The PDK used here is ASAP7 with modified .lib files: the timing, capacitance and power values were changed, while the .lef, .gds and wire RC files are unchanged. All results below are for the modified .lib, and differ from what the original PDK gives.

`src/rtl/imem_loader_pkg.sv`:
```
// Shared types and constants for the instruction-memory loader.
// Covers the frame state machine and the word assembly parameters.
package imem_loader_pkg;

    typedef enum logic [2:0] {
        ST_IDLE,
        ST_CNT_LO,
        ST_CNT_HI,
        ST_DATA,
        ST_CHK,
        ST_DONE,
        ST_ERROR
    } loader_state_t;

    localparam logic [7:0] SYNC_BYTE_DEF = 8'hA5;
    localparam int         WORD_BYTES    = 4;
    localparam int         CNT_W         = 16;

endpackage

```
`src/rtl/imem_loader_if.sv`:
```
// Byte stream in from the UART receiver and the write port out to instruction memory.
interface imem_loader_if;
    logic        rx_valid;
    logic [7:0]  rx_data;
    logic        mem_we;
    logic [31:0] mem_addr;
    logic [31:0] mem_wd;

    modport master (input rx_valid, rx_data, output mem_we, mem_addr, mem_wd);
    modport slave  (output rx_valid, rx_data, input mem_we, mem_addr, mem_wd);
endinterface

```
`src/rtl/imem_loader_word_assembler.sv`:
```
// Packs a little-endian byte stream into words and keeps the running XOR checksum.
module loader_word_assembler
    import imem_loader_pkg::*;
(
    input  logic                    clk,
    input  logic                    rst_n,
    input  logic                    byte_valid,
    input  logic [7:0]              byte_data,
    input  logic                    clear,
    output logic [8*WORD_BYTES-1:0] word,
    output logic                    word_valid,
    output logic [7:0]              xor_sum
);
    localparam int IW = $clog2(WORD_BYTES);
    localparam int SW = 8 * (WORD_BYTES - 1);

    logic [IW-1:0] byte_idx_q, byte_idx_d;
    logic [SW-1:0] shift_q, shift_d;
    logic [7:0]    xor_q, xor_d;

    // The final byte completes the word directly, so no extra cycle is spent buffering it.
    assign word_valid = byte_valid && !clear && (byte_idx_q == IW'(WORD_BYTES - 1));
    assign word       = {byte_data, shift_q};
    assign xor_sum    = xor_q;

    generate
        for (genvar gi = 0; gi < WORD_BYTES - 1; gi++) begin : g_lane
            assign shift_d[8*gi +: 8] = (byte_valid && !clear && byte_idx_q == IW'(gi))
                                        ? byte_data : shift_q[8*gi +: 8];
        end
    endgenerate

    always_comb begin
        byte_idx_d = byte_idx_q;
        xor_d      = xor_q;
        if (clear) begin
            byte_idx_d = '0;
            xor_d      = '0;
        end else if (byte_valid) begin
            byte_idx_d = byte_idx_q + 1'b1;
            xor_d      = xor_q ^ byte_data;
        end
    end

    always_ff @(posedge clk or negedge rst_n) begin
        if (!rst_n) begin
            byte_idx_q <= '0;
            shift_q    <= '0;
            xor_q      <= '0;
        end else begin
            byte_idx_q <= byte_idx_d;
            shift_q    <= shift_d;
            xor_q      <= xor_d;
        end
    end

endmodule

```
`src/rtl/imem_loader.sv`:
```
// Frame parser that writes a UART-delivered program image into instruction memory
// and holds the CPU in reset while loading or after a failed load.
module imem_loader
    import imem_loader_pkg::*;
#(
    parameter int         DEPTH          = 101,
    parameter logic [7:0] SYNC_BYTE      = SYNC_BYTE_DEF,
    parameter int         TIMEOUT_CYCLES = 1_000_000
) (
    input  logic          clk,
    input  logic          rst_n,
    imem_loader_if.master bus,
    output logic          cpu_rst_n,
    output logic          load_busy,
    output logic          load_done,
    output logic          load_error,
    output logic [15:0]   words_loaded
);
    localparam int              TW   = (TIMEOUT_CYCLES > 2) ? $clog2(TIMEOUT_CYCLES) : 1;
    localparam logic [TW-1:0]   TMAX = TW'(TIMEOUT_CYCLES - 1);

    loader_state_t    state_q, state_d;
    logic [CNT_W-1:0] cnt_q, cnt_d, word_idx_q, word_idx_d, cnt_full;
    logic [TW-1:0]    timer_q, timer_d;
    logic             mem_we_q, mem_we_d, cpu_rst_n_q, cpu_rst_n_d;
    logic [31:0]      mem_addr_q, mem_addr_d, mem_wd_q, mem_wd_d;
    logic             load_busy_q, load_busy_d, load_done_q, load_done_d;
    logic             load_error_q, load_error_d;
    logic [15:0]      words_loaded_q, words_loaded_d;
    logic             start, in_frame, asm_valid, word_valid;
    logic [31:0]      word;
    logic [7:0]       xor_sum;

    assign in_frame  = (state_q == ST_CNT_LO) || (state_q == ST_CNT_HI) ||
                       (state_q == ST_DATA)   || (state_q == ST_CHK);
    assign start     = bus.rx_valid && (bus.rx_data == SYNC_BYTE) && !in_frame;
    assign asm_valid = bus.rx_valid && (state_q == ST_DATA);
    assign cnt_full  = {bus.rx_data, cnt_q[7:0]};

    loader_word_assembler u_asm (
        .clk        (clk),
        .rst_n      (rst_n),
        .byte_valid (asm_valid),
        .byte_data  (bus.rx_data),
        .clear      (start),
        .word       (word),
        .word_valid (word_valid),
        .xor_sum    (xor_sum)
    );

    always_comb begin
        state_d        = state_q;
        cnt_d          = cnt_q;
        word_idx_d     = word_idx_q;
        timer_d        = timer_q;
        mem_we_d       = 1'b0;
        mem_addr_d     = mem_addr_q;
        mem_wd_d       = mem_wd_q;
        cpu_rst_n_d    = cpu_rst_n_q;
        load_busy_d    = load_busy_q;
        load_done_d    = load_done_q;
        load_error_d   = load_error_q;
        words_loaded_d = mem_we_q ? words_loaded_q + 16'd1 : words_loaded_q;

        case (state_q)
            ST_CNT_LO: if (bus.rx_valid) begin
                cnt_d[7:0] = bus.rx_data;
                state_d    = ST_CNT_HI;
            end
            ST_CNT_HI: if (bus.rx_valid) begin
                cnt_d      = cnt_full;
                word_idx_d = '0;
                if (cnt_full > CNT_W'(DEPTH)) begin
                    state_d      = ST_ERROR;
                    load_error_d = 1'b1;
                    load_busy_d  = 1'b0;
                end else if (cnt_full == '0) begin
                    state_d = ST_CHK;
                end else begin
                    state_d = ST_DATA;
                end
            end
            ST_DATA: if (word_valid) begin
                mem_we_d   = 1'b1;
                mem_addr_d = 32'({word_idx_q, 2'b00});
                mem_wd_d   = word;
                word_idx_d = word_idx_q + 1'b1;
                if (word_idx_q + 1'b1 == cnt_q) state_d = ST_CHK;
            end
            ST_CHK: if (bus.rx_valid) begin
                load_busy_d = 1'b0;
                if (bus.rx_data == xor_sum) begin
                    state_d     = ST_DONE;
                    load_done_d = 1'b1;
                    cpu_rst_n_d = 1'b1;
                end else begin
                    state_d      = ST_ERROR;
                    load_error_d = 1'b1;
                end
            end
            default: if (start) begin
                state_d        = ST_CNT_LO;
                load_done_d    = 1'b0;
                load_error_d   = 1'b0;
                words_loaded_d = '0;
                load_busy_d    = 1'b1;
                cpu_rst_n_d    = 1'b0;
                timer_d        = '0;
            end
        endcase

        // Inter-byte watchdog; a received byte always restarts it.
        if (in_frame) begin
            if (bus.rx_valid) begin
                timer_d = '0;
            end else if (timer_q == TMAX) begin
                state_d      = ST_ERROR;
                load_error_d = 1'b1;
                load_busy_d  = 1'b0;
            end else begin
                timer_d = timer_q + 1'b1;
            end
        end
    end

    always_ff @(posedge clk or negedge rst_n) begin
        if (!rst_n) begin
            state_q        <= ST_IDLE;
            cnt_q          <= '0;
            word_idx_q     <= '0;
            timer_q        <= '0;
            mem_we_q       <= 1'b0;
            mem_addr_q     <= '0;
            mem_wd_q       <= '0;
            cpu_rst_n_q    <= 1'b1;
            load_busy_q    <= 1'b0;
            load_done_q    <= 1'b0;
            load_error_q   <= 1'b0;
            words_loaded_q <= '0;
        end else begin
            state_q        <= state_d;
            cnt_q          <= cnt_d;
            word_idx_q     <= word_idx_d;
            timer_q        <= timer_d;
            mem_we_q       <= mem_we_d;
            mem_addr_q     <= mem_addr_d;
            mem_wd_q       <= mem_wd_d;
            cpu_rst_n_q    <= cpu_rst_n_d;
            load_busy_q    <= load_busy_d;
            load_done_q    <= load_done_d;
            load_error_q   <= load_error_d;
            words_loaded_q <= words_loaded_d;
        end
    end

    assign bus.mem_we   = mem_we_q;
    assign bus.mem_addr = mem_addr_q;
    assign bus.mem_wd   = mem_wd_q;
    assign cpu_rst_n    = cpu_rst_n_q;
    assign load_busy    = load_busy_q;
    assign load_done    = load_done_q;
    assign load_error   = load_error_q;
    assign words_loaded = words_loaded_q;

endmodule

```
`src/flat_wrapper.sv`:
```
// flat-port wrapper written by rule: the top's interface ports become plain ports
module imem_loader_flat import imem_loader_pkg::*;
#(
    parameter int         DEPTH          = 101,
    parameter logic [7:0] SYNC_BYTE      = SYNC_BYTE_DEF,
    parameter int         TIMEOUT_CYCLES = 1_000_000
)
  (clk, rst_n, cpu_rst_n, load_busy, load_done, load_error, words_loaded, bus_rx_valid, bus_rx_data, bus_mem_we, bus_mem_addr, bus_mem_wd);
  imem_loader_if bus_i ();
  input  logic clk;
  input  logic rst_n;
  output logic cpu_rst_n;
  output logic load_busy;
  output logic load_done;
  output logic load_error;
  output logic [15:0] words_loaded;
  input wire logic [$bits(bus_i.rx_valid)-1:0] bus_rx_valid;
  input wire logic [$bits(bus_i.rx_data)-1:0] bus_rx_data;
  output wire logic [$bits(bus_i.mem_we)-1:0] bus_mem_we;
  output wire logic [$bits(bus_i.mem_addr)-1:0] bus_mem_addr;
  output wire logic [$bits(bus_i.mem_wd)-1:0] bus_mem_wd;
  assign bus_i.rx_valid = bus_rx_valid;
  assign bus_i.rx_data = bus_rx_data;
  assign bus_mem_we = bus_i.mem_we;
  assign bus_mem_addr = bus_i.mem_addr;
  assign bus_mem_wd = bus_i.mem_wd;
  imem_loader #(.DEPTH(DEPTH), .SYNC_BYTE(SYNC_BYTE), .TIMEOUT_CYCLES(TIMEOUT_CYCLES)) u_core (.clk(clk), .rst_n(rst_n), .bus(bus_i), .cpu_rst_n(cpu_rst_n), .load_busy(load_busy), .load_done(load_done), .load_error(load_error), .words_loaded(words_loaded));
endmodule
```
`config.mk`:
```
export PLATFORM = asap7
export DESIGN_NAME = imem_loader_flat
export DESIGN_NICKNAME = d
export VERILOG_FILES = /design/src/rtl/imem_loader_pkg.sv /design/src/rtl/imem_loader_if.sv /design/src/rtl/imem_loader_word_assembler.sv /design/src/rtl/imem_loader.sv /design/src/flat_wrapper.sv
export SDC_FILE = /design/constraint.sdc
export NUM_CORES = 1
export LEC_CHECK = 0
export BUFFER_PORTS_ARGS = -buffer_cell BUFx2_ASAP7_75t_R
export CORE_ASPECT_RATIO = 1.1
export CORE_MARGIN = 0.75
export CORE_UTILIZATION = 55
export CORNER = TC
export CTS_BUF_LIST = BUFx8_ASAP7_75t_R
export DETAILED_ROUTE_END_ITERATION = 6
export GPL_TIMING_DRIVEN = 1
export PLACE_DENSITY_LB_ADDON = 0.2
export SLEW_MARGIN = 20
export SYNTH_ARGS = -nofsm -noshare
export SYNTH_HDL_FRONTEND = slang
export SYNTH_HIERARCHICAL = 1
export SYNTH_MINIMUM_KEEP_SIZE = 0
export SYNTH_SLANG_ARGS = --single-unit
export TC_NLDM_LIB_FILES = /design/modified/asap7sc7p5t_AO_RVT_TT_nldm_211120.lib /design/modified/asap7sc7p5t_INVBUF_RVT_TT_nldm_220122.lib /design/modified/asap7sc7p5t_OA_RVT_TT_nldm_211120.lib /design/modified/asap7sc7p5t_SIMPLE_RVT_TT_nldm_211120.lib /design/modified/asap7sc7p5t_SEQ_RVT_TT_nldm_220123.lib
export TNS_END_PERCENT = 50
```
`constraint.sdc`:
```
# times in ps, capacitances in fF
create_clock -name clk -period 1725 [get_ports clk]
set_input_delay 172.5 -clock clk [delete_from_list [all_inputs] [get_ports clk]]
set_output_delay 172.5 -clock clk [all_outputs]
set_load 5 [all_outputs]
```
`asap7_excerpts/config.mk`:
```
# From asap7/config.mk (excerpt)
# The design's config.mk overrides what is set with ?=.
export DONT_USE_CELLS          = *x1p*_ASAP7* *xp*_ASAP7*
export DONT_USE_CELLS          += SDF* ICG*
export IO_PLACER_H             ?= M4
export IO_PLACER_V             ?= M5
export MIN_ROUTING_LAYER       ?= M2
export MIN_CLK_ROUTING_LAYER   ?= M4
export MAX_ROUTING_LAYER       ?= M7
```
`asap7_excerpts/tech.lef`:
```
# From asap7/lef/asap7_tech_1x_201209.lef (excerpt)
LAYER M2
  TYPE ROUTING ;
  DIRECTION HORIZONTAL ;
  WIDTH 0.018 ;
  PITCH 0.045 0.036 ;
END M2
LAYER M3
  TYPE ROUTING ;
  DIRECTION VERTICAL ;
  PITCH 0.036 ;
  WIDTH 0.018 ;
END M3
LAYER M4
  TYPE ROUTING ;
  DIRECTION HORIZONTAL ;
  PITCH 0.048 ;
  WIDTH 0.024 ;
END M4
LAYER M5
  TYPE ROUTING ;
  DIRECTION VERTICAL ;
  PITCH 0.048 ;
  WIDTH 0.024 ;
END M5
LAYER M6
  TYPE ROUTING ;
  DIRECTION HORIZONTAL ;
  PITCH 0.064 ;
  WIDTH 0.032 ;
END M6
LAYER M7
  TYPE ROUTING ;
  DIRECTION VERTICAL ;
  PITCH 0.064 ;
  WIDTH 0.032 ;
  TYPE ROUTING ;
  DIRECTION VERTICAL ;
END M7
# From asap7/lef/asap7sc7p5t_28_R_1x_220121a.lef (excerpt)
SITE asap7sc7p5t
  CLASS CORE ;
  SIZE 0.054 BY 0.270 ;
END asap7sc7p5t
```
`asap7_excerpts/setRC.tcl`:
```
# From asap7/setRC.tcl (excerpt)
# kohm/um and fF/um, for estimates until the routed wires are extracted.
set_layer_rc -layer M2 -resistance 4.62311E-02 -capacitance 1.84542E-01
set_layer_rc -layer M3 -resistance 3.63251E-02 -capacitance 1.53955E-01
set_layer_rc -layer M4 -resistance 2.03083E-02 -capacitance 1.89434E-01
set_layer_rc -layer M5 -resistance 1.93005E-02 -capacitance 1.71593E-01
set_layer_rc -layer M6 -resistance 1.18619E-02 -capacitance 1.76146E-01
set_layer_rc -layer M7 -resistance 1.25311E-02 -capacitance 1.47030E-01
set_wire_rc -signal -resistance 3.23151E-02 -capacitance 1.73323E-01
set_wire_rc -clock -resistance 5.13971E-02 -capacitance 1.44549E-01
```
`asap7_excerpts/modified/cells.lib`:
```
/* Modified .lib (not the original ASAP7 values) */
/* Excerpt of the modified library that the flow read. It holds, for a selection of cell families,
   the type with the most total area after synthesis. Some cells of the worst setup path after
   layout are included. Some of that path's arcs have their delay table, with only the index points
   near the path's slews and loads. Further tables are examples, with their first few index points
   only. Units and nominal conditions, the same in each file, are given once. Everything else is
   left out. */
/* /design/modified/asap7sc7p5t_AO_RVT_TT_nldm_211120.lib (modified) */
library (asap7sc7p5t_AO_RVT_TT_nldm_211120) {
  delay_model : table_lookup;
  capacitive_load_unit (1,ff);
  leakage_power_unit : "1pW";
  time_unit : "1ps";
  voltage_unit : "1V";
  nom_voltage : 0.7;
  lu_table_template (delay_template_7x7_x1) {
    variable_1 : input_net_transition;
    variable_2 : total_output_net_capacitance;
  }
  power_lut_template (power_template_7x7_x1) {
    variable_1 : input_transition_time;
    variable_2 : total_output_net_capacitance;
  }
  cell (AO21x1_ASAP7_75t_R) {
    area : 0.08748;
    leakage_power () {
      value : 101.92;
    }
    pin (Y) {
      direction : output;
      function : "(A1 * A2) + (B)";
      timing () {
        related_pin : "A1";
        timing_sense : positive_unate;
        timing_type : combinational;
        cell_rise (delay_template_7x7_x1) {
          index_1 ("5, 10, 20");
          index_2 ("0.72, 1.44");
          values ( \
            "22.7185, 27.1775", \
            "24.228, 28.6849", \
            "27.0009, 31.4626" \
          );
        }
      }
      internal_power () {
        related_pin : "B";
        when : "(!A1 * !A2)";
        rise_power (power_template_7x7_x1) {
          index_1 ("5, 10");
          index_2 ("0.72, 1.44, 2.88");
          values ( \
            "0.169801, 0.176612, 0.182188", \
            "0.162812, 0.169238, 0.175019" \
          );
        }
      }
    }
    pin (A1) {
      direction : input;
      capacitance : 0.561585;
    }
    pin (A2) {
      direction : input;
      capacitance : 0.57572;
    }
    pin (B) {
      direction : input;
      capacitance : 0.576444;
    }
  }
}
/* /design/modified/asap7sc7p5t_INVBUF_RVT_TT_nldm_220122.lib (modified) */
library (asap7sc7p5t_INVBUF_RVT_TT_nldm_211120) {
  lu_table_template (delay_template_7x7_x1) {
    variable_1 : input_net_transition;
    variable_2 : total_output_net_capacitance;
  }
  cell (BUFx2_ASAP7_75t_R) {
    area : 0.0729;
    leakage_power () {
      value : 145.976;
    }
    pin (Y) {
      direction : output;
      function : "A";
      timing () {
        related_pin : "A";
        timing_sense : positive_unate;
        timing_type : combinational;
        cell_fall (delay_template_7x7_x1) {
          index_1 ("5, 10");
          index_2 ("5.76, 11.52");
          values ( \
            "26.5127, 36.0941", \
            "28.2032, 37.7851" \
          );
        }
      }
    }
    pin (A) {
      direction : input;
      capacitance : 0.491537;
    }
  }
  cell (INVx1_ASAP7_75t_R) {
    area : 0.04374;
    leakage_power () {
      value : 70.0876;
    }
    pin (Y) {
      direction : output;
      function : "!A";
    }
    pin (A) {
      direction : input;
      capacitance : 0.526939;
    }
  }
  cell (INVx2_ASAP7_75t_R) {
    area : 0.05832;
    pin (Y) {
      direction : output;
      function : "!A";
      timing () {
        related_pin : "A";
        timing_sense : negative_unate;
        timing_type : combinational;
        cell_fall (delay_template_7x7_x1) {
          index_1 ("40, 80");
          index_2 ("2.88, 5.76, 11.52");
          values ( \
            "23.1481, 32.4702, 46.5826", \
            "30.6942, 43.7383, 62.6718" \
          );
        }
      }
    }
    pin (A) {
      direction : input;
      capacitance : 1.01389;
    }
  }
}
/* /design/modified/asap7sc7p5t_OA_RVT_TT_nldm_211120.lib (modified) */
library (asap7sc7p5t_OA_RVT_TT_nldm_211120) {
  lu_table_template (delay_template_7x7_x1) {
    variable_1 : input_net_transition;
    variable_2 : total_output_net_capacitance;
  }
  cell (OA21x2_ASAP7_75t_R) {
    area : 0.10206;
    leakage_power () {
      value : 131.588;
    }
    pin (Y) {
      direction : output;
      function : "(A1 * B) + (A2 * B)";
      timing () {
        related_pin : "A1";
        timing_sense : positive_unate;
        timing_type : combinational;
        cell_fall (delay_template_7x7_x1) {
          index_1 ("80, 160");
          index_2 ("1.44, 2.88");
          values ( \
            "55.1311, 60.3758", \
            "69.2775, 74.878" \
          );
        }
      }
    }
    pin (A1) {
      direction : input;
      capacitance : 0.471481;
    }
    pin (A2) {
      direction : input;
      capacitance : 0.497157;
    }
    pin (B) {
      direction : input;
      capacitance : 0.486756;
    }
  }
}
/* /design/modified/asap7sc7p5t_SIMPLE_RVT_TT_nldm_211120.lib (modified) */
library (asap7sc7p5t_SIMPLE_RVT_TT_nldm_211120) {
  lu_table_template (delay_template_7x7_x1) {
    variable_1 : input_net_transition;
    variable_2 : total_output_net_capacitance;
  }
  power_lut_template (power_template_7x7_x1) {
    variable_1 : input_transition_time;
    variable_2 : total_output_net_capacitance;
  }
  cell (AND3x1_ASAP7_75t_R) {
    area : 0.08748;
    leakage_power () {
      value : 105.798;
    }
    pin (Y) {
      direction : output;
      function : "(A * B * C)";
      internal_power () {
        related_pin : "C";
        rise_power (power_template_7x7_x1) {
          index_1 ("5, 10");
          index_2 ("0.72, 1.44, 2.88");
          values ( \
            "0.16057, 0.167574, 0.175103", \
            "0.15529, 0.161973, 0.169547" \
          );
        }
      }
    }
    pin (A) {
      direction : input;
      capacitance : 0.607448;
    }
    pin (B) {
      direction : input;
      capacitance : 0.569605;
    }
    pin (C) {
      direction : input;
      capacitance : 0.568859;
    }
  }
  cell (AND5x1_ASAP7_75t_R) {
    area : 0.11664;
    pin (Y) {
      direction : output;
      function : "(A * B * C * D * E)";
      timing () {
        related_pin : "E";
        timing_sense : positive_unate;
        timing_type : combinational;
        cell_fall (delay_template_7x7_x1) {
          index_1 ("10, 20, 40, 80");
          index_2 ("5.76, 11.52, 23.04");
          values ( \
            "49.2323, 71.7489, 116.348", \
            "53.6972, 76.2153, 120.821", \
            "61.9928, 84.5198, 129.105", \
            "75.3778, 97.9213, 142.539" \
          );
        }
      }
    }
    pin (A) {
      direction : input;
      capacitance : 0.530918;
    }
    pin (B) {
      direction : input;
      capacitance : 0.481692;
    }
    pin (C) {
      direction : input;
      capacitance : 0.480736;
    }
    pin (D) {
      direction : input;
      capacitance : 0.482218;
    }
    pin (E) {
      direction : input;
      capacitance : 0.520175;
    }
  }
  cell (NAND2x1_ASAP7_75t_R) {
    area : 0.08748;
    leakage_power () {
      value : 96.7096;
    }
    pin (Y) {
      direction : output;
      function : "(!A) + (!B)";
      timing () {
        related_pin : "A";
        timing_sense : negative_unate;
        timing_type : combinational;
        cell_fall (delay_template_7x7_x1) {
          index_1 ("10, 20, 40");
          index_2 ("1.44, 2.88");
          values ( \
            "18.4896, 25.5325", \
            "22.2081, 29.7232", \
            "27.5624, 36.347" \
          );
        }
      }
    }
    pin (A) {
      direction : input;
      capacitance : 0.782245;
    }
    pin (B) {
      direction : input;
      capacitance : 0.782361;
    }
  }
  cell (NOR2x1_ASAP7_75t_R) {
    area : 0.08748;
    leakage_power () {
      value : 120.632;
    }
    pin (Y) {
      direction : output;
      function : "(!A * !B)";
      timing () {
        related_pin : "B";
        timing_sense : negative_unate;
        timing_type : combinational;
        cell_fall (delay_template_7x7_x1) {
          index_1 ("160, 320");
          index_2 ("11.52, 23.04, 46.08");
          values ( \
            "115.741, 167.236, 258.472", \
            "156.343, 227.138, 330.629" \
          );
        }
      }
    }
    pin (A) {
      direction : input;
      capacitance : 0.89121;
    }
    pin (B) {
      direction : input;
      capacitance : 0.90529;
    }
  }
  cell (OR2x2_ASAP7_75t_R) {
    area : 0.08748;
    pin (Y) {
      direction : output;
      function : "(A) + (B)";
      timing () {
        related_pin : "B";
        timing_sense : positive_unate;
        timing_type : combinational;
        cell_fall (delay_template_7x7_x1) {
          index_1 ("10, 20");
          index_2 ("1.44, 2.88");
          values ( \
            "40.7268, 46.513", \
            "46.1737, 51.9609" \
          );
        }
      }
    }
    pin (A) {
      direction : input;
      capacitance : 0.445911;
    }
    pin (B) {
      direction : input;
      capacitance : 0.458272;
    }
  }
  cell (OR4x1_ASAP7_75t_R) {
    area : 0.10206;
    leakage_power () {
      value : 81.7207;
    }
    pin (Y) {
      direction : output;
      function : "(A) + (B) + (C) + (D)";
    }
    pin (A) {
      direction : input;
      capacitance : 0.524634;
    }
    pin (B) {
      direction : input;
      capacitance : 0.485632;
    }
    pin (C) {
      direction : input;
      capacitance : 0.482044;
    }
    pin (D) {
      direction : input;
      capacitance : 0.499164;
    }
  }
  cell (TIEHIx1_ASAP7_75t_R) {
    area : 0.04374;
    leakage_power () {
      value : 1.28894;
    }
    pin (H) {
      direction : output;
      function : "1";
    }
  }
  cell (XNOR2x2_ASAP7_75t_R) {
    area : 0.16038;
    leakage_power () {
      value : 283.844;
    }
    pin (Y) {
      direction : output;
      function : "(A * B) + (!A * !B)";
      timing () {
        related_pin : "A";
        timing_sense : positive_unate;
        timing_type : combinational;
        when : "B";
        cell_rise (delay_template_7x7_x1) {
          index_1 ("5, 10");
          index_2 ("1.44, 2.88, 5.76");
          values ( \
            "20.78, 24.287, 30.3094", \
            "21.8756, 25.3821, 31.4058" \
          );
        }
      }
    }
    pin (A) {
      direction : input;
      capacitance : 0.953202;
    }
    pin (B) {
      direction : input;
      capacitance : 0.921541;
    }
  }
}
/* /design/modified/asap7sc7p5t_SEQ_RVT_TT_nldm_220123.lib (modified) */
library (asap7sc7p5t_SEQ_RVT_TT_nldm_220123) {
  lu_table_template (delay_template_7x7) {
    variable_1 : input_net_transition;
    variable_2 : total_output_net_capacitance;
  }
  power_lut_template (passive_power_template_7x1) {
    variable_1 : input_transition_time;
  }
  cell (DFFASRHQNx1_ASAP7_75t_R) {
    area : 0.37908;
    leakage_power () {
      value : 352.037;
    }
    pin (QN) {
      direction : output;
      function : "IQN";
      timing () {
        related_pin : "CLK";
        timing_sense : non_unate;
        timing_type : rising_edge;
        cell_rise (delay_template_7x7) {
          index_1 ("5, 10");
          index_2 ("0.72, 1.44");
          values ( \
            "51.7989, 57.0373", \
            "53.5408, 58.7776" \
          );
        }
      }
    }
    pin (CLK) {
      direction : input;
      capacitance : 0.532334;
      internal_power () {
        when : "(!D * !RESETN * !SETN * !QN)";
        rise_power (passive_power_template_7x1) {
          index_1 ("5, 10, 20");
          values ( \
            "0.347118, 0.34334, 0.336996" \
          );
        }
      }
    }
    pin (D) {
      direction : input;
      capacitance : 0.645931;
    }
    pin (RESETN) {
      direction : input;
      capacitance : 0.850758;
    }
    pin (SETN) {
      direction : input;
      capacitance : 1.24137;
    }
    ff (IQN,IQNN) {
      clear : "!SETN";
      clocked_on : "CLK";
      next_state : "!D";
      preset : "!RESETN";
    }
  }
}
```
# results with the modified .lib
# Word level (Yosys, flattened, before mapping)
# Cells that the tools add are included.
classes:
  addsub: 4
  n_lt_le_gt_ge: 1
  eq_ne: 15
  n_mux: 53
  bitwise: 3
  reduce_logical: 26
op_table:
  columns: ["cell", "count"]
  rows:
  - ["$mux W20", 5]
  - ["$mux W16", 5]
  - ["$mux W3", 11]
  - ["$add A16 B1 Y16 const B", 2]
  - ["$pmux W16 S2", 1]
  - ["$mux W8", 3]
  - ["$add A20 B1 Y20 const B", 1]
  - ["$eq A20 B20 Y1 const B", 1]
  - ["$mux W1", 20]
  - ["$eq A16 B16 Y1", 1]
  - ["$gt A16 B7 Y1 const B", 1]
  - ["$logic_not A16 Y1", 1]
  - ["$pmux W8 S2", 1]
  - ["$pmux W3 S4", 1]
  - ["$eq A8 B8 Y1", 1]
  - ["$eq A8 B8 Y1 const B", 1]
  - ["$logic_and A1 B1 Y1", 8]
  - ["$ne A2 B2 Y1 const B", 4]
  - ["$xor A8 B8 Y8", 1]
  - ["$eq A3 B2 Y1 const B", 2]
  - ["$mux W2", 3]
  - ["$pmux W1 S3", 2]
  - ["$reduce_and A3 Y1", 2]
  - ["$reduce_bool A2 Y1", 3]
  - ["15 further kinds", 21]
totals:
  ff_bits: 158
  output_inout_bits: 85
  elab_cells: 120

# Depth between registers and ports, before layout
depth:
  word_depth: 14
  depth_mapped: 17

# Cells and area by module
# The synthesis kept the hierarchy.
modules_own_cells:
  columns: ["module", "n_inst", "cells_each", "area_per_inst_um2"]
  rows:
  - ["imem_loader", 1, 718, 100.529]
  - ["loader_word_assembler", 1, 178, 25.267]

# Worst setup path after synthesis
# No wires, ideal clock.
synth_timing:
  kind: "input -> register"
  startpoint: "input port bus_rx_valid"
  endpoint: "register u_core.word_idx_q[9]"
  arrival_ps: 746.3
  slack_ps: 970.1
  cell_stages: 16
  cell_sequence: "BUFx2 INVx1 NOR2x1 AND5x1 NAND2x1 BUFx2 INVx2 OR4x1 INVx1 BUFx2 NAND2x1 INVx1 NOR2x1 BUFx2 AO21x1 OA21x2"
synth_via:
  elab_chain_cells: 7
  word_cells_on_any_way: 9
  cone_classes: "eq/ne (2); reduce/logical (7)"
synth_lines:
  columns: ["element", "line_no", "text"]
  rows:
  - ["start: declaration", "flat_wrapper.sv:17", "input wire logic [$bits(bus_i.rx_valid)-1:0] bus_rx_valid;"]
  - ["$logic_and A1 B1 Y1 (2 in a row)", "imem_loader.sv:36", "assign start = bus.rx_valid && (bus.rx_data == SYNC_BYTE) && !in_frame;"]
  - ["via u_core.start", "imem_loader.sv:30", "logic start, in_frame, asm_valid, word_valid;"]
  - ["$logic_not A1 Y1", "imem_loader_word_assembler.sv:22", "assign word_valid = byte_valid && !clear && (byte_idx_q == IW'(WORD_BYTES - 1));"]
  - ["$logic_and A1 B1 Y1 (2 in a row)", "imem_loader_word_assembler.sv:22", null]
  - ["via u_core.word_valid", "imem_loader.sv:30", null]
  - ["$ne A2 B2 Y1 (no line)", null, null]
  - ["$reduce_and A3 Y1 (no line)", null, null]
  - ["end signal: assignment", "imem_loader.sv:143", "word_idx_q <= word_idx_d;"]
  - ["end: declaration", "imem_loader.sv:23", "logic [CNT_W-1:0] cnt_q, cnt_d, word_idx_q, word_idx_d, cnt_full;"]
# The timed path passes the listed nets, and every way through them passes these cells.
# A chain may end at the register's enable or synchronous reset.

# Worst setup path in the final report
layout_timing:
  startpoint: "input port bus_rx_valid"
  endpoint: "register u_core.word_idx_q[1]"
# The elaborated chain is that of the path after synthesis.

# The excerpt's cells in the synthesized netlist
synth_cells_by_type:
  columns: ["cell", "count", "area_um2"]
  rows:
  - ["DFFASRHQNx1", 158, 59.895]
  - ["AND3x1", 82, 7.173]
  - ["AO21x1", 71, 6.211]
  - ["INVx1", 142, 6.211]
  - ["XNOR2x2", 36, 5.774]
  - ["BUFx2", 72, 5.249]
  - ["OA21x2", 35, 3.572]
  - ["AND5x1", 29, 3.383]
  - ["NAND2x1", 30, 2.624]
  - ["NOR2x1", 29, 2.537]
  - ["OR4x1", 20, 2.041]
  - ["OR2x2", 14, 1.225]
  - ["INVx2", 3, 0.175]
  - ["TIEHIx1", 2, 0.087]
  - ["other types (24)", 173, 19.639]
  - ["total", 896, 125.796]

# Worst setup path after layout, arc by arc
# Loads are pin plus wire capacitance. Wire resistance can move a delay away from a plain table lookup.
layout_path_start:
  kind: "input -> register"
  input_arrival_ps: 172.5
layout_arcs:
  columns: ["cell", "pins", "edge_in_out", "wire_delay_in_ps", "input_slew_ps", "fanout", "output_load_fF", "arc_delay_ps"]
  rows:
  - ["BUFx2", "A->Y", "fall->fall", 0.1, 0.2, 10, 7.11, 26.2]
  - ["INVx1", "A->Y", "fall->rise", 1.2, 30.4, 9, 6.95, 54.6]
  - ["NOR2x1", "A->Y", "rise->fall", 0.9, 90.4, 2, 1.30, 36.6]
  - ["AND5x1", "E->Y", "fall->fall", 0.1, 37.1, 4, 2.92, 49.5]
  - ["NAND2x1", "B->Y", "fall->rise", 0.4, 29.4, 1, 0.66, 25.5]
  - ["BUFx3", "A->Y", "rise->rise", 0.1, 27.2, 27, 20.34, 45.3]
  - ["INVx2", "A->Y", "rise->fall", 0.6, 68.4, 8, 6.20, 41.5]
  - ["OR4x1", "C->Y", "fall->fall", 0.7, 49.4, 1, 1.26, 80.0]
  - ["INVx2", "A->Y", "fall->rise", 0.2, 33.7, 2, 1.54, 18.7]
  - ["NAND2x1", "A->Y", "rise->fall", 0.1, 20.8, 2, 1.73, 23.9]
  - ["INVx2", "A->Y", "fall->rise", 0.1, 56.4, 32, 25.10, 92.2]
  - ["NOR2x1", "B->Y", "rise->fall", 12.4, 170.0, 15, 12.66, 122.9]
  - ["OA21x2", "A1->Y", "fall->fall", 1.8, 149.7, 1, 0.49, 63.8]
  - ["OR2x2", "B->Y", "fall->fall", 0.0, 16.6, 1, 0.80, 41.7]
layout_capture:
  arrival_ps: 913.7
  required_ps: 1780.3
  slack_ps: 866.6

# results with the modified .lib
==> flow_summary.yaml <==
run_status:
  status: "completed"
clock_tree:
  cts_root_buffer: "BUFx8"
  postCtsSetupBuffers: 0
  hold_buffers: 0
  htree_levels: 4
  ctsResizeCount: 0
  cts.path.max_buffers: 2
  clock_sinks: 158
  clk_pin_slew_ps: 19
  cts_tree: "done"
  clock_latency_ps: 65
  cts_buffers: 17
grt:
  grt_max_degree: 97
  grt_pass1_vias: 7755
  grt_use_total_pct: 10.6
  grt_pass1_wl_um: 3810
  gr-total-overflow: 0
pwr:
  p_leak_uw: 0.116
  vdd_ir_drop_max_uv: 920
  cellPowerDensity_nw_per_um2: 2320
place:
  detailed_place_hpwl_um: 1610
  place_congestion: 0.582
  place.port_buffers: 79
  dp.cells: 1190
critical_path:
  cp-end-kind: "register"
  cp.depth: 14
  critical_path.startpoint: "bus_rx_valid"
  r2r_cells: 12
  crit_arrival_ps: 914
  critical_path_class: "in2reg"
  r2r-start: "u_core/state_q[0]"
  critical_path.endpoint: "u_core/word_idx_q[1]"
  crit_family: "simple AND/OR/NAND/NOR gates"
  critPathBufInv: 6
  worstReg2RegEnd: "u_core/word_idx_q[1]"
  critical_path.cell_chain: "BUFx2 -> INVx1 -> NOR2x1 -> AND5x1 -> NAND2x1 -> BUFx3 -> INVx2 -> OR4x1 -> INVx2 -> NAND2x1 -> INVx2 -> NOR2x1 -> OA21x2 -> OR2x2"
  slowest_delay_ps: 123
  crit_path_frequent_cell: "INVx2"
  crit_path_start_kind: "primary input"
  cp_slowest_cell: "NOR2x1"
  worst_ep_required_time_ps: 1780
  cp_max_fo: 32
  r2r_setup_slack_ps: 926
finish:
  final_core_util_pct: 63.9
  drive_gt1_share_pct: 24.8
  layout_common_cells: "DFFASRHQNx1, TIEHIx1, INVx1, AND3x1, BUFx2"
  nets: 1104
  diodes: 0
  area_growth_pct: 14.3
  fin_cells: 1222
drt:
  firstDrtPassIters: 4
  ant_nets: 0
  drc_errors: 0
  vias: 8759
  routed_wl_um: 2360
  drt_iter0_drc: 267
  via_per_inst: 7.17
  wire_per_inst_um: 1.93
synthesis:
  synth_area_um2: 126
  ys.warnings.count: 34
  yosys_register_bits: 158
  synth_cell_types: 38
  synth_top_area_cell: "DFFASRHQNx1"
  yosysTopAreaCellShare_pct: 47.6
  synthTopCellsByArea: "DFFASRHQNx1, AND3x1, AO21x1"
  seq_area_frac_synth_pct: 47.6
  syn_avg_cell_area_um2: 0.140
  syn_inst: 896
floorplan:
  start_util_pct: 55.9
  die_y_um: 17.4
  num_io_pins: 96
  die-area_um2: 276
  die_x_um: 15.9
  rows: 58
  core_area_um2: 225
sta:
  slew-limit-headroom_pct: 23.6
  finalMaxSlewViolations: 0
  fin_crit_ps: 858
  clock.fmax_mhz: 1160
  hold_viol_final: 0
  period_share_pct: 49.8
  finalSetupViolations: 0
  fin_skew_ps: 6.61
  rsz0062_at_grt: "no"
  tightest_slew_ps: 244
  tns_ps: 0
worst_hold_path:
  min_path_type: "reg2reg"
  min_path_cells: 1
job:
  maxCapViolations: 0
[stage by stage]
| stage | worst slack [ps] | total power, uW | area, um^2 | hold slack (ps) |
|---|---|---|---|---|
| 3_3_place_gp | 823 | 225 | 137 | 62.8 |
| 5_1_grt | 832 | 343 | 144 | 64.9 |
| 3_5_place_dp | 815 | 226 | 137 | 62.6 |
| 4_1_cts | 879 | 334 | 144 | 61.9 |
| 2_1_floorplan | 970 | 221 | 133 | 59.1 |
| 6_report | 867 | 334 | 144 | 62.6 |
[layout make-up]
type | instances | area (um^2)
Fill cell | 1181 | 81.2
Sequential cell | 158 | 59.9
Multi-Input combinational cell | 510 | 53.3
Tie cell | 174 | 7.61
Timing Repair Buffer | 86 | 6.59
Inverter | 146 | 6.50
Clock inverter | 15 | 3.47
Tap cell | 116 | 3.38
Clock buffer | 17 | 2.97
[per-layer routing]
metal / share of wire (%) / global-route usage (%) / vias up / routed length, um
M1: - / - / 3219 / -
M2: 37 / 26.1 / 4876 / 866
M3: 51 / 21.4 / 589 / 1200
M4: 9.8 / 2.36 / 75 / 230
M5: 2.6 / 2.42 / 0 / 61
M6: 0 / 0 / 0 / 0
M7: 0 / 0 / - / 0
[power breakdown]
part / internal [uW] / switching [uW] / total [uW]
Combinational: 54.5 / 35.9 / 90.5
Sequential: 116 / 17.0 / 133
Clock: 58.9 / 51.3 / 110
Total: 230 / 104 / 334
[cells in the mapped netlist (all sizes together)]
cell type / n
XOR2: 5
AO22: 2
AO31: 3
TIEHI: 2
TIELO: 1
OAI21: 18
BUF: 79
AND4: 9
NOR2: 29
OR5: 11
OR2: 14
AND3: 82
NAND3: 1
XNOR2: 36
OA21: 35
AND2: 22
AOI211: 1
AO21: 95
NOR3: 6
AND5: 29
AO221: 1
OR3: 20
AOI221: 1
AO32: 9
INV: 146
NAND2: 30
OR4: 20
OAI22: 5
OA31: 1
DFFASRHQN: 158
AOI21: 14
OA211: 10
AOI22: 1
[worst min path at each step]
stage	from	end	slack, ps
2_1_floorplan	u_core/cpu_rst_n	u_core/cpu_rst_n	59
3_3_place_gp	u_core/cpu_rst_n	u_core/cpu_rst_n	63
3_5_place_dp	u_core/cpu_rst_n	u_core/cpu_rst_n	63
4_1_cts	u_core/cpu_rst_n	u_core/cpu_rst_n	62
5_1_grt	u_core/load_done	u_core/load_done	65
6_report	u_core/cpu_rst_n	u_core/cpu_rst_n	63
[state kept, by name (all words and copies together), names as in the netlist]
name,flops
u_core/cnt_q,16
u_core/state_q,3
u_core/words_loaded,16
u_core/bus.mem_we,1
u_core/cpu_rst_n,1
u_core/timer_q,20
u_core/u_asm/xor_sum,8
u_core/bus.mem_addr,16
u_core/load_busy,1
u_core/load_error,1
u_core/u_asm/byte_idx_q,2
u_core/load_done,1
u_core/bus.mem_wd,32
u_core/word_idx_q,16
u_core/u_asm/shift_q,24
[worst register-to-register path: cells and delay by family, from the launching register on]
kind                      cells  stage delay (ps)
and+or+nand+nor               6              384
buffers and inverters         4              199
DFF                           1               93
AOI/OAI and AO/OA             1               66
xor gates and xnor gates      1               52
[cells by family (layout without fill, tap and decap cells)]
logic type | after synthesis | count (layout) | share of synthesized area (%)
XOR/XNOR | 41 | 41 | 5.23
other | 3 | 174 | 0.104
AO/OA/AOI/OAI | 196 | 196 | 16.5
buffers and inverters | 225 | 264 | 9.90
AND/OR/NAND/NOR | 273 | 273 | 20.7
flip-flops | 158 | 158 | 47.6
(Power assumes the default switching activity.)
